--- src/rtl/uart_cmd_pkg.sv ---
// Shared definitions for the UART-to-SDRAM command protocol: opcodes, initiator
// FSM states and the latched command record.
package uart_cmd_pkg;

    localparam logic [7:0] CMD_WRITE = 8'h77;
    localparam logic [7:0] CMD_READ  = 8'h72;

    typedef enum logic [2:0] {
        ST_IDLE,
        ST_SEND_OP,
        ST_SEND_ADDR,
        ST_SEND_DATA,
        ST_GAP,
        ST_WAIT_RSP
    } initiator_state_t;

    typedef struct packed {
        logic       write;
        logic [7:0] addr;
        logic [7:0] data;
    } cmd_t;

    function automatic logic [7:0] opcode_of(input logic write);
        return write ? CMD_WRITE : CMD_READ;
    endfunction

endpackage

--- src/rtl/uart_cmd_initiator.sv ---
// Host-side command generator: serialises write/read requests into UART bytes,
// paces them with a send gap, and collects the single read response byte.
module uart_cmd_initiator
    import uart_cmd_pkg::*;
#(
    parameter int ClockFreq  = 133_000_000,
    parameter int SendDelay  = 100,
    parameter int RspTimeout = 2_000_000
) (
    input  logic       i_clk,
    input  logic       i_rst_n,
    input  logic       i_cmd_valid,
    output logic       o_cmd_ready,
    input  logic       i_cmd_write,
    input  logic [7:0] i_cmd_addr,
    input  logic [7:0] i_cmd_data,
    output logic       o_wr_done,
    output logic       o_rsp_valid,
    output logic [7:0] o_rsp_data,
    output logic       o_timeout,
    output logic       o_rx_drop,
    output logic [7:0] o_tx_data,
    output logic       o_tx_req,
    input  logic       i_tx_rdy,
    input  logic [7:0] i_rx_data,
    input  logic       i_rx_rdy,
    output logic       o_rx_req
);

    localparam int GapW = $clog2(SendDelay);
    localparam int ToW  = $clog2(RspTimeout);
    localparam logic [GapW-1:0] GapLoad = GapW'(SendDelay - 1);
    localparam logic [ToW-1:0]  ToLast  = ToW'(RspTimeout - 1);

    if (SendDelay < 2 || RspTimeout < 2 || ClockFreq < 1) begin : g_param_check
        $error("uart_cmd_initiator: SendDelay and RspTimeout must be >= 2");
    end

    initiator_state_t state_q, state_d;
    initiator_state_t sent_q, sent_d;   // which byte the current GAP follows
    cmd_t             cmd_q, cmd_d;
    logic [GapW-1:0]  gap_q, gap_d;
    logic [ToW-1:0]   to_q, to_d;
    logic [7:0]       tx_data_q, tx_data_d;
    logic             tx_req_q, tx_req_d;
    logic             rx_req_q, rx_req_d;
    logic [7:0]       rsp_data_q, rsp_data_d;
    logic             rsp_valid_q, rsp_valid_d;
    logic             timeout_q, timeout_d;
    logic             rx_drop_q, rx_drop_d;
    logic             wr_done_q, wr_done_d;
    logic             rx_take;

    always_comb begin
        state_d     = state_q;
        sent_d      = sent_q;
        cmd_d       = cmd_q;
        gap_d       = gap_q;
        to_d        = to_q;
        rsp_data_d  = rsp_data_q;
        tx_data_d   = 8'h00;
        tx_req_d    = 1'b0;
        rsp_valid_d = 1'b0;
        timeout_d   = 1'b0;
        wr_done_d   = 1'b0;

        // Ack pulse blocks the next capture, so at most one byte every 2 cycles
        rx_take   = i_rx_rdy && !rx_req_q;
        rx_req_d  = rx_take;
        rx_drop_d = rx_take && (state_q != ST_WAIT_RSP);

        case (state_q)
            ST_IDLE: begin
                if (i_cmd_valid) begin
                    cmd_d   = '{write: i_cmd_write, addr: i_cmd_addr, data: i_cmd_data};
                    state_d = ST_SEND_OP;
                end
            end
            ST_SEND_OP: begin
                if (i_tx_rdy) begin
                    tx_req_d  = 1'b1;
                    tx_data_d = opcode_of(cmd_q.write);
                    gap_d     = GapLoad;
                    sent_d    = ST_SEND_OP;
                    state_d   = ST_GAP;
                end
            end
            ST_SEND_ADDR: begin
                if (i_tx_rdy) begin
                    tx_req_d  = 1'b1;
                    tx_data_d = cmd_q.addr;
                    if (cmd_q.write) begin
                        gap_d   = GapLoad;
                        sent_d  = ST_SEND_ADDR;
                        state_d = ST_GAP;
                    end else begin
                        to_d    = '0;
                        state_d = ST_WAIT_RSP;
                    end
                end
            end
            ST_SEND_DATA: begin
                if (i_tx_rdy) begin
                    tx_req_d  = 1'b1;
                    tx_data_d = cmd_q.data;
                    gap_d     = GapLoad;
                    sent_d    = ST_SEND_DATA;
                    state_d   = ST_GAP;
                end
            end
            ST_GAP: begin
                if (sent_q == ST_SEND_DATA) begin
                    // Done pulses once the gap has fully elapsed, then IDLE
                    if (gap_q != '0) begin
                        gap_d = gap_q - GapW'(1);
                    end else if (!wr_done_q) begin
                        wr_done_d = 1'b1;
                    end else begin
                        state_d = ST_IDLE;
                    end
                end else if (gap_q <= GapW'(1)) begin
                    gap_d   = '0;
                    state_d = (sent_q == ST_SEND_OP) ? ST_SEND_ADDR : ST_SEND_DATA;
                end else begin
                    gap_d = gap_q - GapW'(1);
                end
            end
            ST_WAIT_RSP: begin
                if (rx_take) begin
                    rsp_data_d  = i_rx_data;
                    rsp_valid_d = 1'b1;
                    state_d     = ST_IDLE;
                end else if (to_q == ToLast) begin
                    timeout_d = 1'b1;
                    state_d   = ST_IDLE;
                end else begin
                    to_d = to_q + ToW'(1);
                end
            end
            default: state_d = ST_IDLE;
        endcase
    end

    always_ff @(posedge i_clk) begin
        if (!i_rst_n) begin
            state_q     <= ST_IDLE;
            sent_q      <= ST_IDLE;
            cmd_q       <= '0;
            gap_q       <= '0;
            to_q        <= '0;
            tx_data_q   <= 8'h00;
            tx_req_q    <= 1'b0;
            rx_req_q    <= 1'b0;
            rsp_data_q  <= 8'h00;
            rsp_valid_q <= 1'b0;
            timeout_q   <= 1'b0;
            rx_drop_q   <= 1'b0;
            wr_done_q   <= 1'b0;
        end else begin
            state_q     <= state_d;
            sent_q      <= sent_d;
            cmd_q       <= cmd_d;
            gap_q       <= gap_d;
            to_q        <= to_d;
            tx_data_q   <= tx_data_d;
            tx_req_q    <= tx_req_d;
            rx_req_q    <= rx_req_d;
            rsp_data_q  <= rsp_data_d;
            rsp_valid_q <= rsp_valid_d;
            timeout_q   <= timeout_d;
            rx_drop_q   <= rx_drop_d;
            wr_done_q   <= wr_done_d;
        end
    end

    assign o_cmd_ready = (state_q == ST_IDLE);
    assign o_wr_done   = wr_done_q;
    assign o_rsp_valid = rsp_valid_q;
    assign o_rsp_data  = rsp_data_q;
    assign o_timeout   = timeout_q;
    assign o_rx_drop   = rx_drop_q;
    assign o_tx_data   = tx_data_q;
    assign o_tx_req    = tx_req_q;
    assign o_rx_req    = rx_req_q;

endmodule

--- config.mk ---
export PLATFORM = ihp-sg13g2
export DESIGN_NAME = uart_cmd_initiator
export DESIGN_NICKNAME = d
export VERILOG_FILES = /design/src/rtl/uart_cmd_pkg.sv /design/src/rtl/uart_cmd_initiator.sv
export SDC_FILE = /design/constraint.sdc
export NUM_CORES = 1
export LEC_CHECK = 0
export BUFFER_PORTS_ARGS = -buffer_cell sg13g2_buf_2
export CAP_MARGIN = 15
export CORE_ASPECT_RATIO = 1.2
export CORE_MARGIN = 20
export CORE_UTILIZATION = 57
export DETAILED_ROUTE_END_ITERATION = 6
export PLACE_DENSITY = 0.81
export SYNTH_ARGS = -nofsm -noshare
export SYNTH_HDL_FRONTEND = slang
export SYNTH_SLANG_ARGS = --single-unit
--- constraint.sdc ---
create_clock -name i_clk -period 3.9 [get_ports i_clk]
set_input_delay 0.585 -clock i_clk [delete_from_list [all_inputs] [get_ports i_clk]]
set_output_delay 0.585 -clock i_clk [all_outputs]
set_load 0.005 [all_outputs]
--- ihp-sg13g2_excerpts/config.mk ---
# Excerpt of ihp-sg13g2/config.mk
# A value set with ?= is a default, which the design's own settings replace.
export DONT_USE_CELLS += \
sg13g2_lgcp_1 \
sg13g2_sighold \
sg13g2_slgcp_1 \
sg13g2_dfrbp_2
export IO_PLACER_V ?= Metal2
export IO_PLACER_H ?= Metal3
export MIN_ROUTING_LAYER    ?= Metal2
export MAX_ROUTING_LAYER    ?= Metal5
--- ihp-sg13g2_excerpts/tech.lef ---
# Excerpt of ihp-sg13g2/lef/sg13g2_tech.lef
LAYER Metal1
  TYPE ROUTING ;
  DIRECTION HORIZONTAL ;
  PITCH 0.42 ;
  WIDTH 0.16 ;
END Metal1
LAYER Metal2
  TYPE ROUTING ;
  DIRECTION VERTICAL ;
  PITCH 0.48 ;
  WIDTH 0.20 ;
END Metal2
LAYER Metal3
  TYPE ROUTING ;
  DIRECTION HORIZONTAL ;
  PITCH 0.42 ;
  WIDTH 0.20 ;
END Metal3
LAYER Metal4
  TYPE ROUTING ;
  DIRECTION VERTICAL ;
  PITCH 0.48 ;
  WIDTH 0.20 ;
END Metal4
LAYER Metal5
  TYPE ROUTING ;
  DIRECTION HORIZONTAL ;
  PITCH 0.42 ;
  WIDTH 0.20 ;
END Metal5
# Excerpt of ihp-sg13g2/lef/sg13g2_stdcell.lef
SITE CoreSite
  CLASS CORE ;
  SIZE 0.48 BY 3.78 ;
END CoreSite
--- ihp-sg13g2_excerpts/setRC.tcl ---
# Excerpt of ihp-sg13g2/setRC.tcl
# Resistance in kohm and capacitance in pF, per um of wire. Final timing uses extracted values instead.
set_layer_rc -layer Metal2 -resistance 2.53519E-03 -capacitance 1.69121E-04
set_layer_rc -layer Metal3 -resistance 1.54329E-03 -capacitance 1.82832E-04
set_layer_rc -layer Metal4 -resistance 6.31424E-04 -capacitance 1.66454E-04
set_layer_rc -layer Metal5 -resistance 6.84051E-04 -capacitance 8.57431E-05
set_wire_rc -signal -resistance 2.07259E-03 -capacitance 1.73072E-04
set_wire_rc -clock -resistance 2.48603E-03 -capacitance 1.44812E-04
--- ihp-sg13g2_excerpts/cells.lib ---
/* An excerpt, not the whole library; the values are those that the flow read. Cells: for some kinds
   of gate, the type with the most total area after synthesis of the first run. Some cells of the
   worst setup path after synthesis of the first run are included. Some of that path's arcs have
   their delay table, with only the index points near the path's slews and loads. Where several
   tables fit an arc's edges, the slowest sets its delay; tables that set no delay on this path are
   left out. Other cells, attributes and tables are omitted. */
/* ihp-sg13g2/lib/sg13g2_stdcell_typ_1p20V_25C.lib */
library (sg13g2_stdcell_typ_1p20V_25C) {
  delay_model : table_lookup;
  capacitive_load_unit (1,pf);
  leakage_power_unit : "1pW";
  time_unit : "1ns";
  voltage_unit : "1V";
  input_threshold_pct_fall : 50;
  input_threshold_pct_rise : 50;
  nom_temperature : 25;
  nom_voltage : 1.2;
  output_threshold_pct_fall : 50;
  output_threshold_pct_rise : 50;
  slew_lower_threshold_pct_fall : 20;
  slew_lower_threshold_pct_rise : 20;
  slew_upper_threshold_pct_fall : 80;
  slew_upper_threshold_pct_rise : 80;
  operating_conditions (sg13g2_stdcell_typ_1p20V_25C) {
    process : 1;
    temperature : 25;
    voltage : 1.2;
  }
  lu_table_template (TIMING_DELAY_7x7ds1) {
    variable_1 : input_net_transition;
    variable_2 : total_output_net_capacitance;
  }
  cell (sg13g2_a21oi_1) {
    area : 9.072;
    cell_leakage_power : 114.477;
    pin (Y) {
      direction : "output";
      function : "!((A1*A2)+B1)";
    }
    pin (A1) {
      direction : "input";
      capacitance : 0.00301392;
    }
    pin (A2) {
      direction : "input";
      capacitance : 0.00304949;
    }
    pin (B1) {
      direction : "input";
      capacitance : 0.00287829;
    }
  }
  cell (sg13g2_a22oi_1) {
    area : 10.8486;
    pin (Y) {
      direction : "output";
      function : "!((A1*A2)+(B1*B2))";
      timing () {
        related_pin : "A1";
        timing_sense : negative_unate;
        timing_type : combinational;
        when : "(A2 * B1)";
        cell_fall (TIMING_DELAY_7x7ds1) {
          index_1 ("0.0966, 0.174");
          index_2 ("0.001, 0.0234");
          values ( \
            "0.0760862, 0.181709", \
            "0.0964667, 0.219119" \
          );
        }
      }
    }
    pin (A1) {
      direction : "input";
      capacitance : 0.00310361;
    }
    pin (A2) {
      direction : "input";
      capacitance : 0.00309569;
    }
    pin (B1) {
      direction : "input";
      capacitance : 0.00303787;
    }
    pin (B2) {
      direction : "input";
      capacitance : 0.00301539;
    }
  }
  cell (sg13g2_dfrbpq_1) {
    area : 48.9888;
    cell_leakage_power : 510.516;
    pin (Q) {
      direction : "output";
      function : "IQ";
    }
    pin (CLK) {
      direction : "input";
      capacitance : 0.00276968;
    }
    pin (D) {
      direction : "input";
      capacitance : 0.00141962;
    }
    pin (RESET_B) {
      direction : "input";
      capacitance : 0.00508666;
    }
    ff (IQ,IQN) {
      clear : "RESET_B'";
      clocked_on : "CLK";
      next_state : "D";
    }
  }
  cell (sg13g2_nand2_1) {
    area : 7.2576;
    cell_leakage_power : 81.2456;
    pin (Y) {
      direction : "output";
      function : "!(A*B)";
    }
    pin (A) {
      direction : "input";
      capacitance : 0.00288593;
    }
    pin (B) {
      direction : "input";
      capacitance : 0.00297812;
    }
  }
  cell (sg13g2_nor2_1) {
    area : 7.2576;
    cell_leakage_power : 82.9235;
    pin (Y) {
      direction : "output";
      function : "!(A+B)";
      timing () {
        related_pin : "B";
        timing_sense : negative_unate;
        timing_type : combinational;
        cell_fall (TIMING_DELAY_7x7ds1) {
          index_1 ("0.0186, 0.0966, 0.174");
          index_2 ("0.001, 0.0234");
          values ( \
            "0.0219387, 0.0737406", \
            "0.0431965, 0.119781", \
            "0.0545436, 0.154157" \
          );
        }
      }
    }
    pin (A) {
      direction : "input";
      capacitance : 0.00304068;
    }
    pin (B) {
      direction : "input";
      capacitance : 0.00291906;
    }
  }
  cell (sg13g2_nor2b_1) {
    area : 9.072;
    pin (Y) {
      direction : "output";
      function : "!(A+!B_N)";
      timing () {
        related_pin : "B_N";
        timing_sense : positive_unate;
        timing_type : combinational;
        cell_rise (TIMING_DELAY_7x7ds1) {
          index_1 ("0.0186, 0.0966, 0.174, 0.3294");
          index_2 ("0.001, 0.0234");
          values ( \
            "0.0718906, 0.203199", \
            "0.105429, 0.236985", \
            "0.126989, 0.258726", \
            "0.15766, 0.290193" \
          );
        }
      }
    }
    pin (A) {
      direction : "input";
      capacitance : 0.00292348;
    }
    pin (B_N) {
      direction : "input";
      capacitance : 0.00226593;
    }
  }
  cell (sg13g2_nor3_1) {
    area : 9.072;
    pin (Y) {
      direction : "output";
      function : "!(A+B+C)";
      timing () {
        related_pin : "C";
        timing_sense : negative_unate;
        timing_type : combinational;
        cell_rise (TIMING_DELAY_7x7ds1) {
          index_1 ("0.0186, 0.0966, 0.174");
          index_2 ("0.001, 0.0234");
          values ( \
            "0.05497, 0.255903", \
            "0.079928, 0.28532", \
            "0.0963977, 0.315647" \
          );
        }
      }
    }
    pin (A) {
      direction : "input";
      capacitance : 0.00301098;
    }
    pin (B) {
      direction : "input";
      capacitance : 0.00302226;
    }
    pin (C) {
      direction : "input";
      capacitance : 0.00289876;
    }
  }
  cell (sg13g2_o21ai_1) {
    area : 9.072;
    cell_leakage_power : 126.64;
    pin (Y) {
      direction : "output";
      function : "!((A1+A2)*B1)";
    }
    pin (A1) {
      direction : "input";
      capacitance : 0.00337155;
    }
    pin (A2) {
      direction : "input";
      capacitance : 0.0033406;
    }
    pin (B1) {
      direction : "input";
      capacitance : 0.00320963;
    }
  }
  cell (sg13g2_xnor2_1) {
    area : 14.5152;
    pin (Y) {
      direction : "output";
      function : "!(A^B)";
      timing () {
        related_pin : "B";
        timing_sense : positive_unate;
        timing_type : combinational;
        when : "A";
        cell_rise (TIMING_DELAY_7x7ds1) {
          index_1 ("0.0966, 0.174");
          index_2 ("0.001, 0.0234, 0.039");
          values ( \
            "0.100331, 0.168662, 0.211868", \
            "0.121679, 0.190904, 0.234317" \
          );
        }
      }
    }
    pin (A) {
      direction : "input";
      capacitance : 0.00562179;
    }
    pin (B) {
      direction : "input";
      capacitance : 0.00508831;
    }
  }
}
After elaboration in Yosys (flattened, before gate mapping)
Index checks and enable logic that the tools add are counted.
{ "op_classes": {"addsub": 2, "order_cmp": 1, "n_eq_ne": 23, "n_mux": 38, "n_bitwise": 4, "reduce_logical": 20} }
{ "op_table": {"columns": ["operator", "count"], "rows": [
  ["21-bit 2-to-1 mux", 4],
  ["7-bit 2-to-1 mux", 7],
  ["3-bit 2-to-1 mux", 14],
  ["21-bit case mux with 2 select lines", 1],
  ["8-bit case mux with 3 select lines", 1],
  ["21-bit by 1-bit adder with 21-bit output (second input constant)", 1],
  ["21-bit == test (second input constant)", 1],
  ["7-bit case mux with 3 select lines", 1],
  ["3-bit != test (second input constant)", 6],
  ["8-bit 2-to-1 mux", 2],
  ["2-bit != test (second input constant)", 8],
  ["3-bit case mux with 5 select lines", 1],
  ["5-bit AND reduction", 3],
  ["3-bit by 2-bit == test with 1-bit output (second input constant)", 3],
  ["3-bit case mux with 3 select lines", 1],
  ["2-bit AND reduction", 4],
  ["7-bit by 1-bit <= comparator with 1-bit output (second input constant)", 1],
  ["7-bit AND reduction", 1],
  ["7-bit nonzero test", 1],
  ["7-bit by 1-bit subtractor with 7-bit output (second input constant)", 1],
  ["3-bit by 1-bit == test with 1-bit output (second input constant)", 2],
  ["3-bit == test (second input constant)", 2],
  ["1-bit 2-to-1 mux", 6],
  ["3-bit nonzero test", 2],
  ["9 further kinds", 14]
]} }
{ "totals": {"register_bits": 73, "in_bits": 30, "out_inout_bits": 23} }

Longest topological paths before layout
Gate-level depths: netlist of the first run.
{ "logic_depth": {"depth_word": 5, "mapped_depth": 9, "mapped_depth_nobuf": 6} }

Least setup slack after synthesis of the first run
No wires, ideal clock.
{ "synth_path": {"path_type": "input-to-reg", "start": "input port i_tx_rdy", "end": "register gap_q[4]", "arrival_ns": 1.357, "required_ns": 3.776, "setup_slack_ns": 2.420, "path_stages": 6, "n_path_buf": 0, "path_cell_list": "nor2b_1 -> nor2b_1 -> a22oi_1 -> nor3_1 -> xnor2_1 -> nor2_1"} }
{ "synth_via": {"elab_chain_cells": 2, "word_cells_on_any_way": 3, "classes_between": "2 x eq/ne; 1 x reduce/logical"} }
{ "synth_lines": {"columns": ["element", "line_no", "text"], "rows": [
  ["start, declared", "uart_cmd_initiator.sv:24", "input logic i_tx_rdy,"],
  ["2-bit != test (no line) / 2-bit by 1-bit != test with 1-bit output (equally long branches)", null, null],
  ["5-bit AND reduction (no line) (*)", null, null],
  ["end signal, assigned", "uart_cmd_initiator.sv:163", "gap_q <= gap_d;"],
  ["end, declared", "uart_cmd_initiator.sv:42", "logic [GapW-1:0] gap_q, gap_d;"]
]} }
Mark *: on every way between the ends. The rest lies on a longest branch, timed or not.
A chain may end at the register's enable or synchronous reset.

Worst setup path after layout of the first run
{ "layout_path": {"start": "register to_q[0]", "end": "register state_q[0]"} }
{ "layout_via": {"elab_chain_cells": 3} }
{ "layout_lines": {"columns": ["element", "line_no", "text"], "rows": [
  ["start, declared", "uart_cmd_initiator.sv:43", "logic [ToW-1:0] to_q, to_d;"],
  ["start signal, assigned", "uart_cmd_initiator.sv:164", "to_q <= to_d;"],
  ["21-bit == test", "uart_cmd_initiator.sv:133", "end else if (to_q == ToLast) begin"],
  ["3-bit != test (no line)", null, null],
  ["7-bit AND reduction (no line)", null, null],
  ["end signal, assigned", "uart_cmd_initiator.sv:160", "state_q <= state_d;"],
  ["end, declared", "uart_cmd_initiator.sv:39", "initiator_state_t state_q, state_d;"]
]} }
No other way between the ends.

The excerpt's cells in the synthesized netlist of the first run
{ "synth_cell_usage": {"columns": ["cell", "count", "total_area_um2"], "rows": [
  ["dfrbpq_1", 72, 3527.2],
  ["a21oi_1", 44, 399.2],
  ["nand2_1", 53, 384.7],
  ["nor2_1", 46, 333.8],
  ["o21ai_1", 20, 181.4],
  ["xnor2_1", 10, 145.2],
  ["nor2b_1", 14, 127.0],
  ["nor3_1", 10, 90.7],
  ["a22oi_1", 7, 75.9],
  ["other types (23)", 134, 1357.2],
  ["total", 410, 6622.3]
]} }

Cell delays on the worst setup path before layout of the first run
No wires, ideal clock.
{ "synth_launch": {"path_type": "input-to-reg", "port_arrival_ns": 0.5850} }
{ "synth_arcs": {"columns": ["cell", "arc", "edge_in_out", "input_transition_ns", "fanout", "load_cap_pF", "cell_delay_ns"], "rows": [
  ["nor2b_1", "B_N to Y", "rise to rise", 0.0000, 5, 0.0149, 0.1454],
  ["nor2b_1", "B_N to Y", "rise to rise", 0.1415, 4, 0.0124, 0.1850],
  ["a22oi_1", "A1 to Y", "rise to fall", 0.1229, 3, 0.0110, 0.1329],
  ["nor3_1", "C to Y", "fall to rise", 0.1076, 2, 0.0081, 0.1481],
  ["xnor2_1", "B to Y", "rise to rise", 0.1493, 1, 0.0030, 0.1210],
  ["nor2_1", "B to Y", "rise to fall", 0.0768, 1, 0.0014, 0.0392]
]} }
{ "synth_capture": {"arrival_ns": 1.3566, "required_ns": 3.7764, "setup_slack_ns": 2.4198} }

==> flow_summary_export.csv, run 1 <==
group,metric,value,unit
status,status,"finished, violations left",
status,violations,"max-fanout violations",
worst_setup_path,path_class,"flip-flop to flip-flop",
clock_tree,clockBufferDepth,2,
floorplan,core,0.0111,mm2
floorplan,start_util,59.6,%
finish,antennaDiodeCount,0,
worst_setup_path,critPathRequiredTime,4.09,ns
synth,ys_seq_area_share,53.3,%
floorplan,die_h,158,um
global_routing,grt_usage,7.74,%
power,p_per_area,262,mW/mm2
worst_setup_path,critical-path-max-stage-delay,0.31,ns
synth,synth_cells,410,
clock_tree,path_clk_slew,0.03,ns
job,maxCapViolCount,0,
global_routing,grt_pass1_wl,18900,um
floorplan,dieArea,0.0219,mm2
power,power,0.00210,W
power,ir_drop,2410,uV
synth,ys_top_cells_by_area,"dfrbpq_1 (53%), a21oi_1 (6.0%), nand2_1 (5.8%)",
synth,syn_area_per_cell,16.2,um2
detailed_routing,drt_iter0_markers,196,
sta,post-route-min-period,1.71,ns
placed_design,gp_congestion,0.528,
hold_path,min_path_type,"flip-flop to flip-flop",
detailed_routing,postRouteAntennaNets,0,
clock_tree,htreeDepth,4,
global_routing,grt-ovfl-total,0,
sta,finalMaxSlewViolations,0,
synth,syn-cell-area,0.00662,mm2
worst_setup_path,critPathSlowestCell,"a221oi_1",
worst_setup_path,start_kind,"flip-flop",
clock_tree,hold_buffers,0,
synth,yosys_warnings,1,
power,clock_power_share,24.4,%
sta,drv_fanout,1,
power,p_sw,0.000503,W
clock_tree,cts.sinks,72,
floorplan,rows,30,
power,power.share.combinational,20.3,%
worst_setup_path,cp_max_fo,8,
sta,rsz0062_at_grt,"no",
power,p_leak,232,nW
global_routing,grt_start_max_net_pins,17,
placed_design,dp_hpwl,8910,um
worst_setup_path,end_kind,"flip-flop",
clock_tree,clk_latency,0.34,ns
clock_tree,cts_tree,"built",
worst_setup_path,crit_arrival,1.90,ns
global_routing,antenna_found_initial,0,
placed_design,dpl.cell_count,534,
sta,finalCritPeriodShare,43.7,%
placed_design,io_buffers,52,
sta,tightest_slew,0.378,ns
detailed_routing,via_count,3110,
finish,nNetsFinal,583,
floorplan,fp.dieW,138,um
power,swShare,23.9,%
sta,maxSlewHeadroom,84.9,%
finish,synthToLayoutAreaGrowth,21.0,%
detailed_routing,routed_wl,11700,um
clock_tree,cts_setup_buffers,0,
synth,ys_ff_latch,72,
synth,ys_types,32,
sta,finalSetupTns,0,ns
sta,max_freq,0.586,GHz
power,p_int,0.00160,W
sta,fin_worst_skew,0.00515,ns
worst_setup_path,crit_path_cell_trace,"nand3_1, or2_1, or3_2, a221oi_1, nand4_1, o21ai_1",
detailed_routing,route.detailed.drc,0,
floorplan,io_pins,53,
finish,fin_cells,559,
synth,yosys.area.top_type,"dfrbpq_1",
clock_tree,cts_resized,0,
clock_tree,cts_buffers,17,
sta,finalHoldViolCount,0,
detailed_routing,wl_per_cell,20.8,um
detailed_routing,routed_via_density,5.56,
synth,yosysTopAreaCellShare,53.3,%
power,sequentialPowerShare,55.2,%
global_routing,first_global_vias,3103,
sta,finalSetupViolCount,0,
clock_tree,cts_root_buffer,"buf_4",
detailed_routing,first_pass_iters,4,
finish,drive_gt1_share,13.4,%
floorplan,taps,0,
[path summary, 6_finish.rpt]
kind,startpoint,end,slack [ns],cells past startpoint
worst max-delay path,to_q[0]$_SDFFE_PN0P_,state_q[0]$_SDFFE_PN0P_,2.19,6
worst max register to register,to_q[0]$_SDFFE_PN0P_,state_q[0]$_SDFFE_PN0P_,2.19,6
worst min-delay path,o_wr_done$_SDFF_PP0_,o_wr_done$_SDFF_PP0_,0.28,1
worst min register to register,o_wr_done$_SDFF_PP0_,o_wr_done$_SDFF_PP0_,0.28,1
[layout by cell type (no fill, tap or decap), types with 2 or more instances in the layout]
| cell | instances |
|---|---|
| nand4_1 | 7 |
| or4_1 | 2 |
| or2_1 | 4 |
| inv_1 | 21 |
| nor2_1 | 46 |
| o21ai_1 | 20 |
| a21o_1 | 5 |
| buf_1 | 22 |
| or3_2 | 2 |
| a22oi_1 | 7 |
| nor3_1 | 10 |
| nand2b_1 | 12 |
| nand3_1 | 32 |
| dfrbpq_1 | 72 |
| nor4_2 | 2 |
| nand3b_1 | 3 |
| nor2b_1 | 14 |
| tiehi | 72 |
| mux2_1 | 6 |
| a21oi_1 | 44 |
| buf_8 | 16 |
| nand2_1 | 53 |
| xnor2_1 | 10 |
| buf_2 | 52 |
| and2_1 | 8 |
| nor4_1 | 10 |
[cells in the mapped netlist]
master,count
a21o_1,5
a21oi_1,44
a221oi_1,1
a22oi_1,7
and2_1,8
and3_1,1
buf_1,14
buf_2,2
buf_4,5
dfrbpq_1,72
inv_1,13
mux2_1,6
nand2_1,53
nand2b_1,12
nand3_1,32
nand3b_1,3
nand4_1,7
nor2_1,46
nor2_2,1
nor2b_1,14
nor3_1,10
nor3_2,1
nor4_1,10
nor4_2,2
o21ai_1,20
or2_1,4
or3_1,1
or3_2,2
or4_1,2
tiehi,1
xnor2_1,10
xor2_1,1
[per-layer routing]
layer	up-vias	wire length (um)	share of wire (%)	GRT usage (%)
Metal1	1683	-	-	-
Metal2	1359	6710	58	21.9
Metal3	68	4540	39	10.7
Metal4	0	409	3.5	0
Metal5	-	0	0	0
[sequential cells by signal (all words and copies together), names as in the netlist]
name         cells
cmd_q           17
gap_q            7
o_rsp_data       8
o_rsp_valid      1
o_rx_drop        1
o_rx_req         1
o_timeout        1
o_tx_data        8
o_tx_req         1
o_wr_done        1
sent_q           2
state_q          3
to_q            21
[worst max-delay path: cells and delay by family, from the launching register on]
family             cells  cell delay [ns]
and+or+nand+nor        4             0.95
DFF                    1             0.23
AOI/OAI and AO/OA      2             0.39
[cell families (layout without fill, tap and decap cells)]
logic type	count (synthesis)	in the layout	synth area share [%]
flops	72	72	53.3
xor+xnor	11	11	2.41
compound gates	77	77	11.1
other cells	1	72	0.110
simple gates	209	209	27.5
mux	6	6	1.64
buf+inv	34	112	3.97
[per-stage QoR]
step           setup slack [ns]  instance area, um2  util [%]  hold WS [ns]
5_1_grt                    2.04                8010      72.2         0.303
2_1_floorplan              2.42                7140         -         0.256
6_report                   2.19                8010      72.2         0.277
3_5_place_dp               2.16                7580      68.2         0.265
3_3_place_gp               2.24                7580      68.2         0.264
4_1_cts                    2.20                8010      72.2         0.274
[final cells by class]
| class | count | area [um2] |
|---|---|---|
| repair buffers | 74 | 631 |
| multi-input cells | 303 | 2830 |
| flip-flops and latches | 72 | 3530 |
| tie cells | 72 | 523 |
| clock buffers | 17 | 392 |
| inverters | 13 | 70.8 |
| fillers | 515 | 3090 |
| clock inverters | 8 | 43.5 |
[power groups by stage]
stage / combinational [W] / clock [W] / sequential [W]
after floorplan: 0.000324 / 0 / 0.00115
after global placement: 0.000405 / 0 / 0.00117
after detailed placement: 0.000420 / 0 / 0.00117
after CTS: 0.000424 / 0.000523 / 0.00116
after global routing: 0.000482 / 0.000554 / 0.00117
final: 0.000427 / 0.000514 / 0.00116
Power figures use the tool's default switching activity.
==> run 2: changes to the inputs <==
--- a/config.mk
+++ b/config.mk
@@ -5,13 +5,14 @@
 export SDC_FILE = /design/constraint.sdc
 export NUM_CORES = 1
 export LEC_CHECK = 0
+export ABC_AREA = 1
 export BUFFER_PORTS_ARGS = -buffer_cell sg13g2_buf_2
 export CAP_MARGIN = 15
 export CORE_ASPECT_RATIO = 1.2
 export CORE_MARGIN = 20
 export CORE_UTILIZATION = 57
 export DETAILED_ROUTE_END_ITERATION = 6
-export PLACE_DENSITY = 0.81
+export PLACE_DENSITY = 0.82
 export SYNTH_ARGS = -nofsm -noshare
 export SYNTH_HDL_FRONTEND = slang
 export SYNTH_SLANG_ARGS = --single-unit
==> constraint.sdc (replaced) <==
create_clock -name i_clk -period 1.6 [get_ports i_clk]
set_input_delay 0.24 -clock i_clk [delete_from_list [all_inputs] [get_ports i_clk]]
set_output_delay 0.24 -clock i_clk [all_outputs]
set_load 0.005 [all_outputs]
==> run 2 against run 1 <==
Net effect:
- the run still ends with max-fanout violations unresolved
- final cell count is the same
- register-to-register slack lost 2.1 ns
- cell area shrank 2.9%
- die area shrank 4.7%
- sequential cell count is the same
- non-clock buffer count grew 3
==> flow_summary_export.csv, run 2 <==
group,metric,value,unit
floorplan,rows,29,
finish,final_common_cell,"inv_1",
detailed_routing,wl_per_cell,19.3,um
detailed_routing,postRouteAntennaNets,0,
finish,synthToLayoutAreaGrowth,25.4,%
global_routing,metal2_usage,20.3,%
synth,ys_types,28,
finish,fin_cells,559,
global_routing,grt_usage,7.42,%
sta,fin_worst_skew,0.00309,ns
synth,synth_common_cells,"dfrbpq_1 (72), inv_1 (69), a21oi_1 (45), nor2_1 (43), o21ai_1 (36)",
finish,antennaDiodeCount,0,
placed_design,dp_hpwl,8270,um
global_routing,metal3_usage,10.4,%
clock_tree,cts_root_buffer,"buf_4",
worst_setup_path,critPathSlowestCell,"dfrbpq_1",
status,violations,"max-fanout violations",
sta,finalMaxSlewViolations,0,
placed_design,io_buffers,52,
sta,finalSetupViolCount,0,
sta,post-route-min-period,1.46,ns
floorplan,core,0.0104,mm2
clock_tree,htreeDepth,4,
hold_path,min_path_type,"primary input to flip-flop",
detailed_routing,first_pass_iters,4,
sta,rsz0062_at_grt,"no",
synth,yosysTopAreaCellShare,56.9,%
sta,drv_fanout,1,
worst_setup_path,critical-path-max-stage-delay,0.21,ns
power,p_per_area,656,mW/mm2
worst_setup_path,start_kind,"flip-flop",
placed_design,gp_congestion,0.453,
floorplan,fp.dieW,135,um
worst_setup_path,end_kind,"flip-flop",
floorplan,start_util,59.5,%
finish,nNetsFinal,583,
sta,final.setup.worst_slack,0.140,ns
synth,syn-cell-area,0.00620,mm2
placed_design,dpl.cell_count,531,
sta,finalHoldViolCount,0,
detailed_routing,drt_iter0_markers,141,
clock_tree,cts_tree,"built",
job,maxCapViolCount,0,
clock_tree,clk_latency,0.33,ns
clock_tree,path_clk_slew,0.03,ns
floorplan,io_pins,53,
synth,ys_seq_area_share,56.9,%
clock_tree,hold_buffers,0,
sta,max_freq,0.685,GHz
synth,yosys_warnings,1,
detailed_routing,route.detailed.drc,0,
sta,maxSlewHeadroom,91.1,%
synth,syn_area_per_cell,15.7,um2
finish,largest_reg_flops,21,
sta,finalCritPeriodShare,91.2,%
synth,yosys.area.top_type,"dfrbpq_1",
power,ir_drop,6520,uV
synth,ys_ff_latch,72,
global_routing,grt_busiest_layer,"Metal2",
synth,synth.most_common_cell,"dfrbpq_1",
detailed_routing,routed_via_density,5.43,
clock_tree,clockBufferDepth,2,
placed_design,post-place-ws,0.0134,ns
floorplan,die_h,154,um
worst_setup_path,path_class,"flip-flop to flip-flop",
floorplan,dieArea,0.0209,mm2
worst_setup_path,critPathMostFrequentCell,"nand2_2",
power,p_leak,210,nW
detailed_routing,via_count,3037,
synth,ys_top_cells_by_area,"dfrbpq_1 (57%), a21oi_1 (6.6%), inv_1 (6.1%)",
clock_tree,cts.sinks,72,
detailed_routing,routed_wl,10800,um
global_routing,grt-ovfl-total,0,
global_routing,antenna_found_initial,0,
worst_setup_path,cp_max_fo,4,
worst_setup_path,crit_arrival,1.67,ns
global_routing,grt_start_max_net_pins,17,
clock_tree,cts_buffers,17,
global_routing,use_metal4,0.0891,%
synth,synth_cells,395,
finish,regMostFlops,"to_q",
floorplan,taps,0,
worst_setup_path,critPathRequiredTime,1.81,ns
synth,synth-main-ff-cell,"dfrbpq_1",
status,status,"finished, violations left",
sta,finalSetupTns,0,ns
global_routing,first_global_vias,2912,
finish,reg.largest.list,"to_q: 21 flops, cmd_q: 17 flops",
finish,final_cell_mix,"inv_1 (75), tiehi (72), dfrbpq_1 (71), buf_2 (53), a21oi_1 (44)",
finish,drive_gt1_share,17.5,%
worst_setup_path,crit_path_cell_trace,"nand2_2, inv_2, nand3_1, nor2_2, nand2_2, nor2b_2, nand4_1, buf_4, nor4_2, nand2_2, nand2b_2, nand2_2, nor2b_1",
sta,tightest_slew,0.224,ns
global_routing,grt_pass1_wl,17500,um
## run 2: per-layer routing
layer   part of all wire (%)  up-vias  wire length [um]
Metal5                     0        -                 0
Metal4                   4.5        0               489
Metal1                     -     1605                 -
Metal2                    57     1348              6180
Metal3                    38       84              4120
## run 2: critical path, delay by kind of cell, from the launching register on
kind	cells	cell delay [ns]
and+or+nand+nor	11	0.98
DFF	1	0.21
buffers and inverters	2	0.16
## run 2: timing repair
action,4_1_cts,5_1_grt
pin swaps,1,2
resized for setup,0,8
setup endpoints to repair,2,19
setup buffers,0,3
## run 2: where the power goes
group | internal, W | switching [W] | total (W)
combinational | 0.000338 | 0.000633 | 0.000971
clock | 0.000767 | 0.000478 | 0.00125
sequential | 0.00278 | 0.000108 | 0.00289
total | 0.00389 | 0.00122 | 0.00510
## run 2: path summary, 6_finish.rpt
| check | from | end | slack (ns) | depth (start not counted) |
|---|---|---|---|---|
| worst max-delay path | to_q[0]$_SDFFE_PN0P_ | to_q[19]$_SDFFE_PN0P_ | 0.14 | 13 |
| worst max register to register | to_q[0]$_SDFFE_PN0P_ | to_q[19]$_SDFFE_PN0P_ | 0.14 | 13 |
| worst min register to register | o_rsp_data[5]$_SDFFE_PN0P_ | o_rsp_data[5]$_SDFFE_PN0P_ | 0.29 | 2 |
| worst min-delay path | i_tx_rdy | o_tx_data[5]$_SDFF_PN0_ | 0.11 | 3 |
## run 2: cells by family after synthesis
family                 Yosys count  share of synthesized area (%)
AO/OA/AOI/OAI                   97                           15.2
XOR/XNOR                         2                          0.468
buffers and inverters           81                           7.46
flip-flops                      72                           56.9
other                            1                          0.117
AND/OR/NAND/NOR                142                           19.8
## run 2: stage by stage
stage	hold WS (ns)	power [W]	util [%]	area (um2)
after detailed placement	0.278	0.00382	69.9	7280
after global placement	0.274	0.00378	69.9	7280
after CTS	0.0983	0.00508	74.1	7720
final	0.109	0.00510	74.6	7780
after floorplan	0.266	0.00353	-	6720
after global routing	0.0982	0.00535	74.6	7780
## run 2: cell type report
cell class	count	area, um2
Tie cell	72	523
Sequential cell	72	3530
Inverter	72	401
Timing Repair Buffer	77	662
Clock buffer	17	392
Multi-Input combinational cell	241	2230
Fill cell	464	2640
Clock inverter	8	43.5
==> run 3: changes to the inputs <==
--- a/config.mk
+++ b/config.mk
@@ -11,6 +11,7 @@
 export CORE_ASPECT_RATIO = 1.2
 export CORE_MARGIN = 20
 export CORE_UTILIZATION = 57
+export CTS_BUF_LIST = sg13g2_buf_16
 export DETAILED_ROUTE_END_ITERATION = 6
 export PLACE_DENSITY = 0.82
 export SYNTH_ARGS = -nofsm -noshare
==> run 3 against run 2 <==
Net effect:
- the flow still finishes with violations (max-fanout violations)
- global-route usage grew 0.31 points
- sequential cell count is the same
- non-clock buffer count grew 5
- total power grew 19%
- hold slack gained 0.13 ns
- sequential share of layout area shrank 2.3 points
- final cell count grew 0.89%
- clock skew grew 0.0025 ns
- register-to-register slack lost 0.03 ns
- via count grew 2.4%
- setup slack lost 0.028 ns
==> flow_summary_export.csv, run 3 (synthesis results as in run 2) <==
group,metric,value,unit
finish,regMostFlops,"to_q",
sta,whs,0.234,ns
worst_setup_path,critical-path-max-stage-delay,0.21,ns
status,status,"finished, violations left",
finish,reg.largest.list,"to_q: 21 flops, cmd_q: 17 flops",
worst_setup_path,crit_start,"gap_q[0]$_SDFFE_PN0P_",
worst_setup_path,cp_max_fo,5,
worst_setup_path,rrSetupSlack,0.11,ns
detailed_routing,drt_iter0_markers,178,
clock_tree,htreeDepth,4,
floorplan,core,0.0104,mm2
worst_setup_path,crit_arrival,1.57,ns
worst_setup_path,start_kind,"flip-flop",
finish,final_cell_mix,"inv_1 (76), dfrbpq_1 (72), tiehi (72), buf_2 (53), a21oi_1 (44)",
placed_design,gp_congestion,0.453,
sta,finalMaxSlewViolations,0,
sta,maxSlewHeadroom,90.9,%
finish,nFillCells,394,
worst_setup_path,critPathSlowestCell,"dfrbpq_1",
worst_setup_path,critPathRequiredTime,1.69,ns
detailed_routing,wl_per_cell,20.5,um
floorplan,die_h,154,um
placed_design,dp_hpwl,8270,um
placed_design,io_buffers,52,
sta,drv_fanout,1,
floorplan,start_util,59.5,%
floorplan,io_pins,53,
global_routing,antenna_found_initial,0,
global_routing,grt_usage,7.73,%
worst_setup_path,reg2reg_from,"gap_q[0]$_SDFFE_PN0P_",
floorplan,rows,29,
worst_setup_path,critPathMostFrequentCell,"nor2_1",
clock_tree,cts_tree,"built",
sta,post-route-min-period,1.49,ns
worst_setup_path,end_kind,"flip-flop",
finish,seq_area,0.00353,mm2
clock_tree,cts.sinks,72,
detailed_routing,via_count,3109,
finish,multiInputGateArea,0.00222,mm2
detailed_routing,routed_wl,11600,um
power,p_leak,202,nW
floorplan,fp.dieW,135,um
worst_setup_path,crit_path_end,"state_q[0]$_SDFFE_PN0P_",
sta,rsz0062_at_grt,"yes",
sta,tightest_slew,0.229,ns
floorplan,taps,0,
global_routing,first_global_vias,2903,
clock_tree,clk_latency,0.21,ns
clock_tree,path_clk_slew,0.02,ns
global_routing,grt_start_max_net_pins,17,
clock_tree,cts_root_buffer,"buf_16",
clock_tree,cts_buffers,17,
hold_path,min_path_type,"primary input to flip-flop",
job,maxCapViolCount,0,
sta,final.setup.worst_slack,0.112,ns
clock_tree,hold_buffers,0,
placed_design,post-place-ws,0.0134,ns
worst_setup_path,worstReg2RegEnd,"state_q[0]$_SDFFE_PN0P_",
detailed_routing,first_pass_iters,4,
power,power,0.00605,W
finish,synthToLayoutAreaGrowth,32.0,%
worst_setup_path,r2r_cells,15,
finish,largest_reg_flops,21,
detailed_routing,routed_via_density,5.51,
sta,finalHoldViolCount,0,
finish,drive_gt1_share,16.8,%
detailed_routing,postRouteAntennaNets,0,
sta,max_freq,0.672,GHz
detailed_routing,route.detailed.drc,0,
worst_setup_path,path_class,"flip-flop to flip-flop",
global_routing,grt-ovfl-total,0,
worst_setup_path,crit_path_cell_trace,"nor2_1, nand2_1, nor2_1, inv_1, nor2_1, nand2b_1, nor2_1, inv_1, a21oi_2, nor2_1, nor3_2, nand2_2, a21oi_1, a21oi_1, nor2_1",
finish,antennaDiodeCount,0,
clock_tree,clockBufferDepth,2,
floorplan,dieArea,0.0209,mm2
status,violations,"max-fanout violations",
finish,nNetsFinal,588,
sta,fin_worst_skew,0.00560,ns
power,p_per_area,740,mW/mm2
global_routing,grt_pass1_wl,18100,um
sta,finalSetupViolCount,0,
finish,final_common_cell,"inv_1",
power,ir_drop,6260,uV
sta,finalCritPeriodShare,93.0,%
[run 3: cell count changes in the layout (fill, tap and decap cells not counted), sizes merged]
cell	previous run	this run
buf	94	99
[run 3: layout make-up]
class                      instances  share of cell area (%)
sequential                        72                    43.1
timing repair buffer              82                    8.53
clock buffer                      17                    9.42
clock inverter                     8                   0.532
tie                               72                    6.38
inverter                          72                    4.88
multi-input combinational        241                    27.2
[run 3: worst min-delay path by stage]
stage	startpoint	to	slack [ns]	cells after the start
2_1_floorplan	cmd_q[7]$_SDFFE_PN0P_	cmd_q[7]$_SDFFE_PN0P_	0.27	2
3_3_place_gp	o_rsp_data[1]$_SDFFE_PN0P_	o_rsp_data[1]$_SDFFE_PN0P_	0.27	2
3_5_place_dp	o_rsp_data[5]$_SDFFE_PN0P_	o_rsp_data[5]$_SDFFE_PN0P_	0.28	2
4_1_cts	i_cmd_addr[7]	cmd_q[15]$_SDFFE_PN0P_	0.22	3
5_1_grt	i_cmd_data[2]	cmd_q[2]$_SDFFE_PN0P_	0.23	3
6_report	i_tx_rdy	o_tx_data[5]$_SDFF_PN0_	0.23	3
[run 3: stage by stage]
stage	cell area, um2	instances	setup TNS [ns]	utilization [%]
after floorplan	6720	466	0	-
after global placement	7280	531	0	69.9
after detailed placement	7280	531	0	69.9
after CTS	8100	556	0	77.8
after global routing	8180	564	-0.182	78.6
final	8180	564	0	78.6
[run 3: repair_timing]
item / in CTS / in global routing
setup buffers: 0 / 8
pin swaps: 1 / 1
resized for setup: 1 / 4
endpoints found under the setup margin: 2 / 22
gates cloned: 0 / 0
[run 3: worst max-delay path: cells and delay by family, from the launching register on]
| family | cells | cell delay (ns) |
|---|---|---|
| buf+inv | 2 | 0.09 |
| simple gates | 10 | 0.85 |
| compound gates | 3 | 0.23 |
| flops | 1 | 0.21 |
[run 3: power by group]
group / internal (W) / switching, W / total [W]
clock: 0.00154 / 0.000609 / 0.00215
sequential: 0.00279 / 0.000111 / 0.00290
combinational: 0.000348 / 0.000655 / 0.00100
total: 0.00468 / 0.00138 / 0.00605
[run 3: per-layer routing]
layer	GRT usage (%)	part of all wire (%)	routed length, um
Metal2	22.3	61	7020
Metal4	0.267	3.6	415
Metal5	0	0	0
Metal3	9.85	36	4150
